## src/rtl/engine_alu_ops_config_loader.sv

```systemverilog
// ALU-ops configuration loader: collects a header plus four words into a shadow
// set and commits them to the active outputs once the engine is idle.
module engine_alu_ops_config_loader #(
   parameter int         NUM_FIELDS = 4,
   parameter int         DATA_W     = 32,
   parameter logic [7:0] ENGINE_ID  = 8'h01
) (
   input  logic                             ap_clk,
   input  logic                             ap_rst_n,
   input  logic                             cfg_in_valid,
   input  logic [31:0]                      cfg_in_data,
   output logic                             cfg_in_ready,
   input  logic                             engine_idle,
   input  logic                             clear,
   output logic                             config_params_valid,
   output logic [3:0]                       alu_operation,
   output logic [NUM_FIELDS-1:0]            alu_mask,
   output logic [NUM_FIELDS-1:0]            const_mask,
   output logic [DATA_W-1:0]                const_value,
   output logic [NUM_FIELDS*NUM_FIELDS-1:0] ops_mask,
   output logic                             cfg_done,
   output logic                             cfg_error
);

   localparam int OW = NUM_FIELDS * NUM_FIELDS;

   typedef enum logic [1:0] {
      S_IDLE,
      S_RECV,
      S_WAIT
   } state_t;

   state_t                state_q, state_d;
   logic [2:0]            cnt_q, cnt_d;
   logic                  rdy_q, rdy_d;
   logic [3:0]            sh_op_q, sh_op_d;
   logic [NUM_FIELDS-1:0] sh_am_q, sh_am_d;
   logic [NUM_FIELDS-1:0] sh_cm_q, sh_cm_d;
   logic [DATA_W-1:0]     sh_cv_q, sh_cv_d;
   logic [OW-1:0]         sh_om_q, sh_om_d;
   logic                  valid_q, valid_d;
   logic [3:0]            op_q, op_d;
   logic [NUM_FIELDS-1:0] am_q, am_d;
   logic [NUM_FIELDS-1:0] cm_q, cm_d;
   logic [DATA_W-1:0]     cv_q, cv_d;
   logic [OW-1:0]         om_q, om_d;
   logic                  done_q, done_d;
   logic                  err_q, err_d;
   logic                  xfer;

   assign xfer = cfg_in_valid & rdy_q;

   always_comb begin
      state_d = state_q;
      cnt_d   = cnt_q;
      sh_op_d = sh_op_q;
      sh_am_d = sh_am_q;
      sh_cm_d = sh_cm_q;
      sh_cv_d = sh_cv_q;
      sh_om_d = sh_om_q;
      valid_d = valid_q;
      op_d    = op_q;
      am_d    = am_q;
      cm_d    = cm_q;
      cv_d    = cv_q;
      om_d    = om_q;
      done_d  = 1'b0;
      err_d   = 1'b0;
      if (clear) begin
         state_d = S_IDLE;
         cnt_d   = '0;
         sh_op_d = '0;
         sh_am_d = '0;
         sh_cm_d = '0;
         sh_cv_d = '0;
         sh_om_d = '0;
         valid_d = 1'b0;
         op_d    = '0;
         am_d    = '0;
         cm_d    = '0;
         cv_d    = '0;
         om_d    = '0;
      end else begin
         unique case (state_q)
            S_IDLE: begin
               if (xfer) begin
                  if (cfg_in_data[31:24] == ENGINE_ID) begin
                     state_d = S_RECV;
                     cnt_d   = 3'd1;
                  end else begin
                     err_d = 1'b1;
                  end
               end
            end
            S_RECV: begin
               if (xfer) begin
                  unique case (cnt_q)
                     3'd1: begin
                        if (cfg_in_data[3:0] > 4'd5) begin
                           // Bad opcode: drop the partial shadow, keep active set
                           err_d   = 1'b1;
                           state_d = S_IDLE;
                           cnt_d   = '0;
                           sh_op_d = '0;
                           sh_am_d = '0;
                           sh_cm_d = '0;
                           sh_cv_d = '0;
                           sh_om_d = '0;
                        end else begin
                           sh_op_d = cfg_in_data[3:0];
                           sh_am_d = cfg_in_data[8 +: NUM_FIELDS];
                           cnt_d   = 3'd2;
                        end
                     end
                     3'd2: begin
                        sh_cm_d = cfg_in_data[NUM_FIELDS-1:0];
                        cnt_d   = 3'd3;
                     end
                     3'd3: begin
                        sh_cv_d = cfg_in_data[DATA_W-1:0];
                        cnt_d   = 3'd4;
                     end
                     default: begin
                        sh_om_d = cfg_in_data[OW-1:0];
                        cnt_d   = '0;
                        state_d = S_WAIT;
                     end
                  endcase
               end
            end
            default: begin
               if (engine_idle) begin
                  valid_d = 1'b1;
                  op_d    = sh_op_q;
                  am_d    = sh_am_q;
                  cm_d    = sh_cm_q;
                  cv_d    = sh_cv_q;
                  om_d    = sh_om_q;
                  done_d  = 1'b1;
                  state_d = S_IDLE;
               end
            end
         endcase
      end
      // Registered ready mirrors the next state so it stays low in reset
      rdy_d = (state_d != S_WAIT);
   end

   always_ff @(posedge ap_clk) begin
      if (!ap_rst_n) begin
         state_q <= S_IDLE;
         cnt_q   <= '0;
         rdy_q   <= 1'b0;
         sh_op_q <= '0;
         sh_am_q <= '0;
         sh_cm_q <= '0;
         sh_cv_q <= '0;
         sh_om_q <= '0;
         valid_q <= 1'b0;
         op_q    <= '0;
         am_q    <= '0;
         cm_q    <= '0;
         cv_q    <= '0;
         om_q    <= '0;
         done_q  <= 1'b0;
         err_q   <= 1'b0;
      end else begin
         state_q <= state_d;
         cnt_q   <= cnt_d;
         rdy_q   <= rdy_d;
         sh_op_q <= sh_op_d;
         sh_am_q <= sh_am_d;
         sh_cm_q <= sh_cm_d;
         sh_cv_q <= sh_cv_d;
         sh_om_q <= sh_om_d;
         valid_q <= valid_d;
         op_q    <= op_d;
         am_q    <= am_d;
         cm_q    <= cm_d;
         cv_q    <= cv_d;
         om_q    <= om_d;
         done_q  <= done_d;
         err_q   <= err_d;
      end
   end

   assign cfg_in_ready        = rdy_q;
   assign config_params_valid = valid_q;
   assign alu_operation       = op_q;
   assign alu_mask            = am_q;
   assign const_mask          = cm_q;
   assign const_value         = cv_q;
   assign ops_mask            = om_q;
   assign cfg_done            = done_q;
   assign cfg_error           = err_q;

endmodule

```

## config.mk

```make
export PLATFORM = ihp-sg13g2
export DESIGN_NAME = engine_alu_ops_config_loader
export DESIGN_NICKNAME = d
export VERILOG_FILES = /design/src/rtl/engine_alu_ops_config_loader.sv
export SDC_FILE = /design/constraint.sdc
export NUM_CORES = 1
export LEC_CHECK = 0
export ABC_AREA = 1
export BUFFER_PORTS_ARGS = -buffer_cell sg13g2_buf_2
export CAP_MARGIN = 20
export CORE_MARGIN = 18
export CORE_UTILIZATION = 56
export DETAILED_ROUTE_END_ITERATION = 8
export PLACE_DENSITY_LB_ADDON = 0.2
export SLEW_MARGIN = 40
export SYNTH_ARGS = -nofsm -noshare
export SYNTH_HDL_FRONTEND = slang
export SYNTH_SLANG_ARGS = --single-unit
```

## constraint.sdc

```tcl
create_clock -name ap_clk -period 1.5 [get_ports ap_clk]
set_clock_uncertainty 0.1 [all_clocks]
set_input_delay 0.3 -clock ap_clk [delete_from_list [all_inputs] [get_ports ap_clk]]
set_output_delay 0.3 -clock ap_clk [all_outputs]
set_load 0.01 [all_outputs]
```

Word-level counts from Yosys, hierarchy flattened
Cells that the tools add are included.
{"block": "word_totals", "regBits": 129, "out_inout_bits": 64, "inputBits": 37, "word_cells": 74}
{"block": "op_classes", "reduce_logical": 14, "bitwise_logic": 4, "n_eq_ne": 10, "muxes": 29, "order_cmp": 1}
{"operator": "$pmux W32 S2", "count": 1}
{"operator": "$mux W32", "count": 1}
{"operator": "$pmux W16 S2", "count": 1}
{"operator": "$mux W16", "count": 1}
{"operator": "$reduce_and A4 Y1", "count": 4}
{"operator": "$mux W2", "count": 7}
{"operator": "$mux W4", "count": 3}
{"operator": "$ne A2 B2 Y1 const B", "count": 5}
{"operator": "$mux W3", "count": 3}
{"operator": "$pmux W3 S3", "count": 1}
{"operator": "$eq A8 B1 Y1 const B", "count": 1}
{"operator": "$pmux W2 S2", "count": 2}
{"operator": "$pmux W4 S2", "count": 1}
{"operator": "$eq A3 B2 Y1 const B", "count": 2}
{"operator": "$mux W1", "count": 6}
{"operator": "$pmux W3 S2", "count": 1}
{"operator": "$reduce_bool A2 Y1", "count": 3}
{"operator": "$reduce_or A2 Y1", "count": 3}
{"operator": "$gt A4 B3 Y1 const B", "count": 1}
{"operator": "$reduce_or A4 Y1", "count": 1}
{"operator": "$eq A3 B1 Y1 const B", "count": 1}
{"operator": "$not A1 Y1", "count": 3}
{"operator": "$reduce_and A3 Y1", "count": 1}
{"operator": "$eq A2 B1 Y1 const B", "count": 1}
{"operator": "4 further kinds", "count": 4}

Depth between registers and ports, before layout
Gate-level depths: netlist of run 1.
{"block": "depth", "ltp_word": 7, "depth_mapped": 11, "mapped_depth_nobuf": 10}

Least setup slack after synthesis of run 1
OpenSTA, ideal clock, no wires.
{"block": "synth_timing", "path_type": "in2reg", "from": "input cfg_in_valid", "to": "register sh_cv_q[12]", "setup_slack_ns": 0.298, "setup_ns": 0.130, "t_required_ns": 1.270, "cell_stages": 10, "path_buffers": 2, "arrival_ns": 0.972, "cell_sequence": "nand2_1 -> inv_1 -> nand2_2 -> nor2_2 -> nand2_2 -> buf_8 -> inv_8 -> buf_8 -> nor2_1 -> nor3_1"}
{"block": "synth_between", "elab_chain_cells": 2}
{"item": "start, declared", "line": "10", "rtl": "input logic cfg_in_valid,"}
{"item": "$and A1 B1 Y1", "line": "51", "rtl": "assign xfer = cfg_in_valid & rdy_q;"}
{"item": "$reduce_and A4 Y1 (no line)"}
{"item": "end signal, assigned", "line": "174", "rtl": "sh_cv_q <= sh_cv_d;"}
{"item": "end, declared", "line": "39", "rtl": "logic [DATA_W-1:0] sh_cv_q, sh_cv_d;"}
Every way passes these cells.
A chain may end at the register's enable or synchronous reset.

Worst setup path after layout of run 1
{"block": "layout_timing", "from": "input cfg_in_data[3]", "to": "register sh_cv_q[24]"}
{"block": "layout_between", "elab_chain_cells": 3}
{"item": "start, declared", "line": "11", "rtl": "input logic [31:0] cfg_in_data,"}
{"item": "$gt A4 B3 Y1", "line": "99", "rtl": "if (cfg_in_data[3:0] > 4'd5) begin"}
{"item": "$ne A2 B2 Y1 (no line)"}
{"item": "$reduce_and A4 Y1 (no line)"}
Every way passes these cells.

==> metrics.md, run 1 <==
| Metric | Value |
|---|---|
| TritonCTS clock tree | built |
| Worst Path Arrival | 1610 ps |
| CTS Buffer Depth | 3 |
| Average size of a mapped cell | 17.4 um2 |
| DR WL Metal4 | 622 um |
| Largest net degree at the start of global routing | 17 |
| Number of fill cells | 782 |
| Max-fanout violation count | 1 |
| Slew margin rel. | 89.7% |
| 1st-iter DRT viols | 298 |
| Sequential element share of the synthesized area | 60.0% |
| Logic gate share of total power | 3.0% |
| Distinct cells, synth | 25 |
| Register area | 6220 um2 |
| Sw Ratio | 14.7% |
| Area of the multi-input gates | 3230 um2 |
| Top-level port count | 101 |
| Root Driver | buf_4 |
| Worst-Margin Slew | 257 ps |
| Post-Syn Area | 10,400 um2 |
| Vias in the first global route | 5,038 |
| Yosys top cell by area | dfrbpq_1 |
| Synth warn | 1 |
| GR Overflow Total | 0 |
| Post-Syn Instances | 595 |
| Post-layout minimum cycle time | 1430 ps |
| Initial Utilization | 57.9% |
| Hold-fix buffers, CTS | 25 |
| Critical path startpoint category | primary input |
| Power consumption | 7.33 mW |
| DR WL Metal3 | 8340 um |
| Max-cap violations | 0 |
| Inserted Diodes | 0 |
| Pwr dens | 536 nW/um2 |
| Drt wl/cell | 22.2 um |
| Core area | 17,900 um2 |
| Max-slew violations | 0 |
| Final cell count without fillers | 925 |
| Vias | 4,859 |
| Die width | 172 um |
| # DRC | 0 |
| DIE HEIGHT | 172 um |
| Setup Viol. Count Final | 0 |
| Tap cell count | 0 |
| Clock Power Share | 34.5% |
| Reg power frac | 62.5% |
| Cts bufs inserted | 49 |
| Hold Crit Start | cfg_in_data[17] |
| Nets | 963 |
| Failing checks | fanout limit |
| Placed Area | 12,400 um2 |
| Internal power | 6.25 mW |
| CTS H-tree depth | 5 |
| Crit end category | flop |
| CP Max Fanout | 8 |
| CP required | 1680 ps |
| Crit share post-route | 95.0% |
| Yosys reg bits | 127 |
| Type of the worst setup path | primary input to flop |
| Die area | 29,600 um2 |
| Clock transition at path regs | 30 ps |
| Via-per-instance ratio | 5.25 |
| Largest cells by area after synthesis | dfrbpq_1 60%, a21oi_1 10%, o21ai_1 5.5% |
| Top cell type's share of synthesized area | 60.0% |
| Reg2Reg Setup Slack | 140 ps |
| IO Port Bufs | 99 |
| Post-route design area | 13,700 um2 |
| Area Growth Syn to Fin | 31.9% |
| First-pass DRT Iterations | 4 |
| First-pass GRT wire length | 32,400 um |
| Inst Count DP | 847 |
| Routed Antenna Nets | 0 |
| Final Util | 76.4% |
| Min-delay worst type | primary input to flop |
| Post_cts resized | 0 |
| Endpoints failing hold | 0 |
| Gr usage total | 9.46% |
| Metal2 WL | 11,500 um |
| TritonCTS Sinks | 127 |
| Fmax | 702 MHz |
| Peak VDD IR | 0.00975 V |
| Reg-to-reg startpoint | cnt_q[0]$_SDFFE_PP0P_ |
| Crit path from | cfg_in_data[3] |
| Core Rows | 35 |
| Routability Congestion | 0.488 |
| Final wirelength | 20,500 um |
| Fraction of layout cells with a size suffix above 1 | 23.4% |
| Postcts setup bufs | 0 |
| Status | finished, violations left |
| Worst-Skew Late Latency | 420 ps |
| Antenna violations before repair | 0 |
| Final HPWL DP | 15,400 um |
| LEAKAGE | 348 nW |
| Switching power | 1.08 mW |
registers in the layout, indices dropped and copies added (netlist names), 4 cells and up:
register,flops
sh_cm_q,4
sh_am_q,4
sh_om_q,16
const_mask,4
sh_cv_q,32
alu_mask,4
const_value,32
ops_mask,16
cell usage after synthesis (all sizes together):
library cell,count
a21o,1
o21ai,63
inv,75
tielo,1
a21oi,123
nor2,52
nor3,34
a22oi,4
nand2,42
nor4,1
tiehi,1
dfrbpq,127
buf,43
nand2b,1
nor2b,1
nand3,26
stage by stage:
step	setup WS (ps)	hold WS, ps	TNS [ps]
3_5_place_dp	22.3	178	0
3_3_place_gp	86.4	175	0
5_1_grt	-1.14	3.66	-1.14
4_1_cts	94.8	0.501	0
6_report	75.0	10.5	0
2_1_floorplan	298	180	0
placed cells by master, fill, tap and decap left out:
cell type / instances
buf_1: 52
dfrbpq_1: 127
nand2_2: 14
nor3_2: 11
inv_8: 1
tielo: 1
inv_4: 2
nand3_1: 26
nand2b_1: 1
buf_8: 22
nor2b_1: 1
nor2_1: 39
buf_2: 108
o21ai_1: 63
nor4_2: 1
nor3_1: 23
a21oi_2: 8
tiehi: 127
a21o_1: 1
inv_1: 73
nand2_1: 28
a22oi_1: 4
buf_4: 36
dlygate4sd3_1: 28
nor2_2: 13
a21oi_1: 115
worst max-delay path, cell delays in order:
cell           delay, ps
dlygate4sd3_1        370
buf_2                110
a21oi_1              120
nand2_2              120
inv_4                 40
nor2_2                40
nand2_2               90
buf_2                150
buf_4                140
a21oi_1               40
nor3_1                90
layer usage:
| layer | GRT usage, % | up-vias | share of wire [%] |
|---|---|---|---|
| Metal4 | 0.139 | 2 | 3.0 |
| Metal2 | 25.0 | 2146 | 56 |
| Metal1 | - | 2602 | - |
| Metal5 | 0 | - | 0.17 |
| Metal3 | 13.9 | 109 | 41 |
path summary, 6_finish.rpt:
kind                             endpoint  cells after the start
min              sh_cv_q[17]$_SDFFE_PP0P_                      3
max reg2reg      sh_cv_q[24]$_SDFFE_PP0P_                     10
min reg2reg  const_value[28]$_SDFFE_PP0P_                      2
max              sh_cv_q[24]$_SDFFE_PP0P_                     11
layout make-up:
| class | count | area share (%) |
|---|---|---|
| clock buffers | 49 | 6.26 |
| clock inverters | 1 | 0.0398 |
| inverters | 75 | 3.16 |
| multi-input cells | 348 | 23.6 |
| flip-flops and latches | 127 | 45.5 |
| tie cells | 128 | 6.79 |
| repair buffers | 197 | 14.6 |
cells by family (layout without fill, tap and decap cells):
family,Yosys count,after routing,synth area share (%)
other,2,128,0.140
flip-flops,127,127,60.0
buffers and inverters,118,322,8.66
AO/OA/AOI/OAI,191,191,17.2
AND/OR/NAND/NOR,157,157,13.9
power groups by stage:
stage	sequential, mW	clock (mW)	combinational [mW]
after CTS	4.58	2.55	0.207
after global routing	4.57	2.73	0.243
after floorplan	4.63	0	0.0844
after global placement	4.63	0	0.164
final	4.58	2.53	0.220
after detailed placement	4.63	0	0.165
No activity file was read; power rests on OpenSTA's default activity.
==> run 2: changes to the inputs <==
--- a/config.mk
+++ b/config.mk
@@ -8,10 +8,13 @@
 export ABC_AREA = 1
 export BUFFER_PORTS_ARGS = -buffer_cell sg13g2_buf_2
 export CAP_MARGIN = 20
+export CELL_PAD_IN_SITES_DETAIL_PLACEMENT = 0
+export CELL_PAD_IN_SITES_GLOBAL_PLACEMENT = 1
 export CORE_MARGIN = 18
-export CORE_UTILIZATION = 56
+export CORE_UTILIZATION = 45
 export DETAILED_ROUTE_END_ITERATION = 8
 export PLACE_DENSITY_LB_ADDON = 0.2
+export SKIP_LAST_GASP = 1
 export SLEW_MARGIN = 40
 export SYNTH_ARGS = -nofsm -noshare
 export SYNTH_HDL_FRONTEND = slang
==> run 2 against run 1 <==
Against the previous run: the run still ends with fanout limit unresolved; flip-flop and latch count is the same; first-iteration DRC count fell by 13%; count of clock-buffer cells in the layout unchanged; global-route usage is 1.5 points lower; final area is 1.2% higher; core utilization shrank 14 points; worst setup slack better by 77 ps; sequential power about the same; critical path depth is 1 lower; largest cell class unchanged; worst hold slack improved by 20 ps; register-to-register slack about the same.
==> metrics.md, run 2 (synthesized netlist as in run 1, its figures left out) <==
| Metric | Value |
|---|---|
| Fmax | 742 MHz (was 702 MHz) |
| CP Max Fanout | 8 (unchanged) |
| # DRC | 0 (unchanged) |
| Core area | 22,300 um2 (was 17,900 um2) |
| CTS Buffer Depth | 3 (unchanged) |
| Slack of the critical path | 152 ps (was 75.0 ps) |
| Drt wl/cell | 22.9 um (was 22.2 um) |
| Nets | 936 (was 963) |
| Max-cap violations | 0 (unchanged) |
| Via-per-instance ratio | 5.17 (was 5.25) |
| Worst-Margin Slew | 267 ps (was 257 ps) |
| TritonCTS clock tree | built (unchanged) |
| Inst Count DP | 847 (unchanged) |
| DIE HEIGHT | 188 um (was 172 um) |
| Root Driver | buf_8 (was buf_4) |
| Setup Viol. Count Final | 0 (unchanged) |
| IO Port Bufs | 99 (unchanged) |
| Inserted Diodes | 0 (unchanged) |
| Gr usage total | 7.97% (was 9.46%) |
| Slew margin rel. | 89.3% (was 89.7%) |
| Final cell count without fillers | 898 (was 925) |
| Status | finished, violations left (unchanged) |
| Worst path max stage delay | 200 ps (was 370 ps) |
| Vias | 4,642 (was 4,859) |
| CTS H-tree depth | 5 (unchanged) |
| Antenna violations before repair | 0 (unchanged) |
| First-pass DRT Iterations | 4 (unchanged) |
| Crit share post-route | 89.8% (was 95.0%) |
| Worst Path Arrival | 1480 ps (was 1610 ps) |
| 1st-iter DRT viols | 258 (was 298) |
| Die width | 188 um (was 172 um) |
| Initial Utilization | 46.5% (was 57.9%) |
| Largest net degree at the start of global routing | 17 (unchanged) |
| LEAKAGE | 605 nW (was 348 nW) |
| DR WL Metal4 | 349 um (was 622 um) |
| Critical path startpoint category | flop (was primary input) |
| Number of fill cells | 1,199 (was 782) |
| Failing checks | fanout limit (unchanged) |
| Worst hold slack | 30.7 ps (was 10.5 ps) |
| Routability Congestion | 0.488 (about the same) |
| Final HPWL DP | 15,900 um (was 15,400 um) |
| Post-layout minimum cycle time | 1350 ps (was 1430 ps) |
| Cts bufs inserted | 49 (unchanged) |
| Pre-CTS WS | 9.88 ps (was 22.3 ps) |
| Commonest cells after routing, fill and taps aside | 127 x dfrbpq_1, 127 x tiehi, 115 x a21oi_1, 108 x buf_2, 73 x inv_1 (unchanged) |
| Fraction of layout cells with a size suffix above 1 | 24.2% (was 23.4%) |
| Metal2 WL | 11,400 um (was 11,500 um) |
| Final wirelength | 20,600 um (was 20,500 um) |
| Peak VDD IR | 0.00851 V (was 0.00975 V) |
| Vias in the first global route | 5,020 (was 5,038) |
| TritonCTS Sinks | 127 (unchanged) |
| Hold Path Depth | 3 (unchanged) |
| Worst-Skew Late Latency | 370 ps (was 420 ps) |
| Endpoints failing hold | 0 (unchanged) |
| FF-to-FF path depth | 10 (unchanged) |
| DR WL Metal3 | 8860 um (was 8340 um) |
| CP required | 1630 ps (was 1680 ps) |
| Max-fanout violation count | 1 (unchanged) |
| Area Growth Syn to Fin | 33.6% (was 31.9%) |
| RSZ-0062 raised after global routing | false |
| Type of the worst setup path | flop to flop (was primary input to flop) |
| Pwr dens | 663 nW/um2 (was 536 nW/um2) |
| Crit end category | flop (unchanged) |
| Max-slew violations | 0 (unchanged) |
| Clock transition at path regs | 20 ps (was 30 ps) |
| Die area | 35,300 um2 (was 29,600 um2) |
| Routed Antenna Nets | 0 (unchanged) |
| Core Rows | 39 (was 35) |
| CP Cell Sequence | inv_1 -> nor3_2 -> nand2_2 -> inv_4 -> nor2_2 -> nand2_2 -> buf_1 -> buf_1 -> a21oi_1 -> nor3_2 (was dlygate4sd3_1 -> buf_2 -> a21oi_1 -> nand2_2 -> inv_4 -> nor2_2 -> nand2_2 -> buf_2 -> buf_4 -> a21oi_1 -> nor3_1) |
| First-pass GRT wire length | 32,400 um (about the same) |
| GR Overflow Total | 0 (unchanged) |
| Post_cts resized | 0 (unchanged) |
| Tap cell count | 0 (unchanged) |
| Min-delay worst type | primary input to flop (unchanged) |
| Final Util | 62.1% (was 76.4%) |
| TNS Setup | 0 ps (unchanged) |
| Top-level port count | 101 (unchanged) |
| Slowest CP cell | dfrbpq_1 (was dlygate4sd3_1) |
## run 2: routing by layer
metal	vias up	part of all wire (%)	global-route usage, %
Metal4	0	1.7	0
Metal1	2548	-	-
Metal5	-	0	0
Metal3	51	43	12.5
Metal2	2043	55	20.3
## run 2: timing repair
item,4_1_cts,5_1_grt
endpoints found under the hold margin,1,0
setup endpoints to repair,0,0
setup buffers,0,0
hold buffers,1,0
## run 2: per-stage QoR
step	power (mW)	cell area [um2]
floorplan	4.71	11300
global placement	4.79	12300
detailed placement	4.79	12300
CTS	9.22	13800
global route	9.42	13800
finish	9.18	13800
## run 2: final timing paths
path,start,to,slack (ps)
max,cnt_q[0]$_SDFFE_PP0P_,sh_cv_q[20]$_SDFFE_PP0P_,150
min,cfg_in_data[5],sh_om_q[5]$_SDFFE_PP0P_,30
max reg2reg,cnt_q[0]$_SDFFE_PP0P_,sh_cv_q[20]$_SDFFE_PP0P_,150
min reg2reg,const_value[11]$_SDFFE_PP0P_,const_value[11]$_SDFFE_PP0P_,180
## run 2: final cells by class
type	instances	area (um2)	share of cell area (%)
sequential	127	6220	44.9
clock buffer	49	1500	10.9
timing repair buffer	170	1520	11.0
tie	128	929	6.71
multi-input combinational	348	3230	23.3
clock inverter	1	5.44	0.0393
inverter	75	432	3.12
## run 2: critical path: cells and delay by family, from the launching register on
family                 cells  cell delay, ps
AOI/OAI and AO/OA          1              90
buffers and inverters      4             400
DFF                        1             200
and+or+nand+nor            5             440
## run 2: where the power goes
group / internal [mW] / switching (mW)
registers: 4.59 / 0.000496
logic: 0.0510 / 0.122
clock network: 3.16 / 1.26
==> run 3: changes to the inputs <==
--- a/config.mk
+++ b/config.mk
@@ -11,7 +11,7 @@
 export CELL_PAD_IN_SITES_DETAIL_PLACEMENT = 0
 export CELL_PAD_IN_SITES_GLOBAL_PLACEMENT = 1
 export CORE_MARGIN = 18
-export CORE_UTILIZATION = 45
+export CORE_UTILIZATION = 48
 export DETAILED_ROUTE_END_ITERATION = 8
 export PLACE_DENSITY_LB_ADDON = 0.2
 export SKIP_LAST_GASP = 1
==> constraint.sdc (replaced) <==
create_clock -name ap_clk -period 1.72 [get_ports ap_clk]
set_clock_uncertainty 0.1 [all_clocks]
set_input_delay 0.086 -clock ap_clk [delete_from_list [all_inputs] [get_ports ap_clk]]
set_output_delay 0.086 -clock ap_clk [all_outputs]
set_load 0.01 [all_outputs]
==> run 3 against run 2 <==
Against the previous run: the flow still finishes with violations (fanout limit); worst setup slack gained 48 ps; clock power down 13%; register-to-register slack gained 50 ps; count of clock-buffer cells in the layout did not move; critical path depth unchanged; sequential share of layout area fell by 1.5 points; routed wire length grew 1.3%; non-clock buffer count increased by 36; via count is 4.2% higher; sequential power is 13% lower; final area increased by 3.5%; fmax down 11%; critical endpoint is now sh_cv_q[24]$_SDFFE_PP0P_.
==> metrics.md, run 3 (synthesized netlist as in run 1, its figures left out) <==
| Metric | Value |
|---|---|
| Internal power | 6.84 mW (was 7.80 mW) |
| Max-slew violations | 0 (unchanged) |
| First-pass GRT wire length | 33,500 um (was 32,400 um) |
| Drt wl/cell | 22.3 um (was 22.9 um) |
| Fmax | 658 MHz (was 742 MHz) |
| Final HPWL DP | 15,800 um (was 15,900 um) |
| DR WL Metal4 | 390 um (was 349 um) |
| RR Endpoint | sh_cv_q[24]$_SDFFE_PP0P_ (was sh_cv_q[20]$_SDFFE_PP0P_) |
| Type of the worst setup path | flop to flop (unchanged) |
| Pre-CTS WS | 254 ps (was 9.88 ps) |
| TritonCTS Sinks | 127 (unchanged) |
| Pwr dens | 560 nW/um2 (was 663 nW/um2) |
| Reg2Reg Setup Slack | 200 ps (was 150 ps) |
| TNS Setup | 0 ps (unchanged) |
| LEAKAGE | 511 nW (was 605 nW) |
| Switching power | 1.19 mW (was 1.38 mW) |
| Die area | 33,500 um2 (was 35,300 um2) |
| CTS Buffer Depth | 3 (unchanged) |
| Hold Path End | sh_cv_q[1]$_SDFFE_PP0P_ (was sh_om_q[5]$_SDFFE_PP0P_) |
| Endpoints failing hold | 0 (unchanged) |
| GR Overflow Total | 0 (unchanged) |
| Die width | 183 um (was 188 um) |
| Routed Antenna Nets | 0 (unchanged) |
| DR WL Metal3 | 9100 um (was 8860 um) |
| Worst Path Arrival | 1640 ps (was 1480 ps) |
| Core area | 21,000 um2 (was 22,300 um2) |
| Hold Path Depth | 5 (was 3) |
| Max-cap violations | 0 (unchanged) |
| Clock transition at path regs | 20 ps (about the same) |
| Crit share post-route | 88.4% (was 89.8%) |
| Nets | 972 (was 936) |
| Tap cell count | 0 (unchanged) |
| Clock Power Share | 47.7% (was 48.1%) |
| IO Port Bufs | 99 (unchanged) |
| Vias in the first global route | 5,227 (was 5,020) |
| DIE HEIGHT | 183 um (was 188 um) |
| Post-layout minimum cycle time | 1520 ps (was 1350 ps) |
| 1st-iter DRT viols | 180 (was 258) |
| Buf+Inv Stages, Crit Path | 4 (unchanged) |
| Slew margin rel. | 89.8% (was 89.3%) |
| Area Growth Syn to Fin | 38.3% (was 33.6%) |
| Core Rows | 38 (was 39) |
| Worst path max stage delay | 220 ps (was 200 ps) |
| Setup Viol. Count Final | 0 (unchanged) |
| Inserted Diodes | 0 (unchanged) |
| Failing checks | fanout limit (unchanged) |
| CTS H-tree depth | 5 (unchanged) |
| Critical path's top delay family | buffers and inverters (was simple AND/OR/NAND/NOR gates) |
| Worst-Skew Late Latency | 360 ps (was 370 ps) |
| Via-per-instance ratio | 5.18 (was 5.17) |
| Cts bufs inserted | 49 (unchanged) |
| Antenna violations before repair | 0 (unchanged) |
| TritonCTS clock tree | built (unchanged) |
| Top routing layer used | Metal5 (was Metal4) |
| Worst-Margin Slew | 255 ps (was 267 ps) |
| Placed Area | 12,200 um2 (was 12,300 um2) |
| RSZ-0062 raised after global routing | false (unchanged) |
| Metal2 WL | 11,300 um (was 11,400 um) |
| Hold Crit Start | clear (was cfg_in_data[5]) |
| Min-delay worst type | primary input to flop (unchanged) |
| FF-to-FF path depth | 10 (unchanged) |
| CP Max Fanout | 8 (unchanged) |
| Initial Utilization | 49.3% (was 46.5%) |
| Reg-to-reg startpoint | cnt_q[0]$_SDFFE_PP0P_ (unchanged) |
| Logic gate share of total power | 2.4% (was 1.9%) |
| Vias | 4,836 (was 4,642) |
| Reg power frac | 49.9% (was 50.0%) |
| Commonest cells after routing, fill and taps aside | 127 x dfrbpq_1, 127 x tiehi, 115 x a21oi_1, 103 x buf_2, 73 x inv_1 (was 127 x dfrbpq_1, 127 x tiehi, 115 x a21oi_1, 108 x buf_2, 73 x inv_1) |
| Power consumption | 8.03 mW (was 9.18 mW) |
| Crit end category | flop (unchanged) |
| Sw Ratio | 14.8% (was 15.0%) |
| Final wirelength | 20,800 um (was 20,600 um) |
| Post-route design area | 14,300 um2 (was 13,800 um2) |
| Largest net degree at the start of global routing | 17 (unchanged) |
| # DRC | 0 (unchanged) |
| Critical path startpoint category | flop (unchanged) |
| Slack of the critical path | 200 ps (was 152 ps) |
| Worst hold slack | 61.3 ps (was 30.7 ps) |
| Routability Congestion | 0.519 (was 0.488) |
| Status | finished, violations left (unchanged) |
| First-pass DRT Iterations | 4 (unchanged) |
| Fraction of layout cells with a size suffix above 1 | 21.6% (was 24.2%) |
| Postcts setup bufs | 0 (unchanged) |
| Root Driver | buf_8 (unchanged) |
| Slowest CP cell | buf_1 (was dfrbpq_1) |
| Peak VDD IR | 0.00687 V (was 0.00851 V) |
| CP required | 1840 ps (was 1630 ps) |
| Gr usage total | 8.57% (was 7.97%) |
| CP Cell Sequence | inv_1 -> nor3_2 -> nand2_2 -> inv_4 -> nor2_2 -> nand2_2 -> buf_1 -> buf_1 -> a21oi_1 -> nor3_1 (was inv_1 -> nor3_2 -> nand2_2 -> inv_4 -> nor2_2 -> nand2_2 -> buf_1 -> buf_1 -> a21oi_1 -> nor3_2) |
| Max-fanout violation count | 1 (unchanged) |
| Top-level port count | 101 (unchanged) |
-- run 3: cell count changes in the layout (fill, tap and decap cells not counted) --
cell / delta
dlygate4sd3_1: +35
buf_8: -1
buf_1: +16
buf_4: -9
buf_2: -5
-- run 3: worst max-delay path by stage --
stage,from,endpoint,cells after the start,slack [ps]
after global routing,cnt_q[1]$_SDFFE_PP0P_,cfg_in_ready$_SDFF_PN0_,9,70
final,cnt_q[0]$_SDFFE_PP0P_,sh_cv_q[24]$_SDFFE_PP0P_,10,200
after global placement,cfg_in_ready$_SDFF_PN0_,sh_cv_q[21]$_SDFFE_PP0P_,9,350
after detailed placement,cnt_q[0]$_SDFFE_PP0P_,sh_cv_q[4]$_SDFFE_PP0P_,10,250
after CTS,cnt_q[0]$_SDFFE_PP0P_,sh_cv_q[24]$_SDFFE_PP0P_,10,220
after floorplan,cfg_in_ready$_SDFF_PN0_,sh_cv_q[12]$_SDFFE_PP0P_,10,610
-- run 3: per-layer routing --
metal,up-vias,track usage [%]
Metal5,-,0
Metal4,2,0
Metal3,73,13.5
Metal2,2132,21.7
Metal1,2629,-
-- run 3: repair_timing --
action,in CTS,in global routing
hold buffers,36,0
endpoints found under the hold margin,63,0
setup endpoints to repair,0,0
gates resized for setup,0,0
-- run 3: metrics by stage --
step                      utilization [%]  instances
after global routing                 68.2        934
after global placement               58.1        847
after floorplan                         -        721
final                                68.2        934
after CTS                            68.2        934
after detailed placement             58.2        848
-- run 3: area by class of cell --
cell class              instances  area [um2]
inverters                      75         432
repair buffers                206        2010
multi-input cells             348        3230
clock inverters                 1        5.44
tie cells                     128         929
clock buffers                  49        1500
fillers                      1036        6700
flip-flops and latches        127        6220
-- run 3: worst min-delay path, cell delays in order --
cell and delay, ps:
buf_2 50, inv_1 40, nand2_1 70, buf_1 170, nor3_1 80
-- run 3: power groups by stage --
stage,combinational (mW),sequential [mW],clock (mW)
5_1_grt,0.220,4.00,4.03
3_5_place_dp,0.139,4.04,0
4_1_cts,0.190,4.00,3.88
2_1_floorplan,0.0736,4.04,0
6_report,0.196,4.01,3.83
3_3_place_gp,0.139,4.04,0
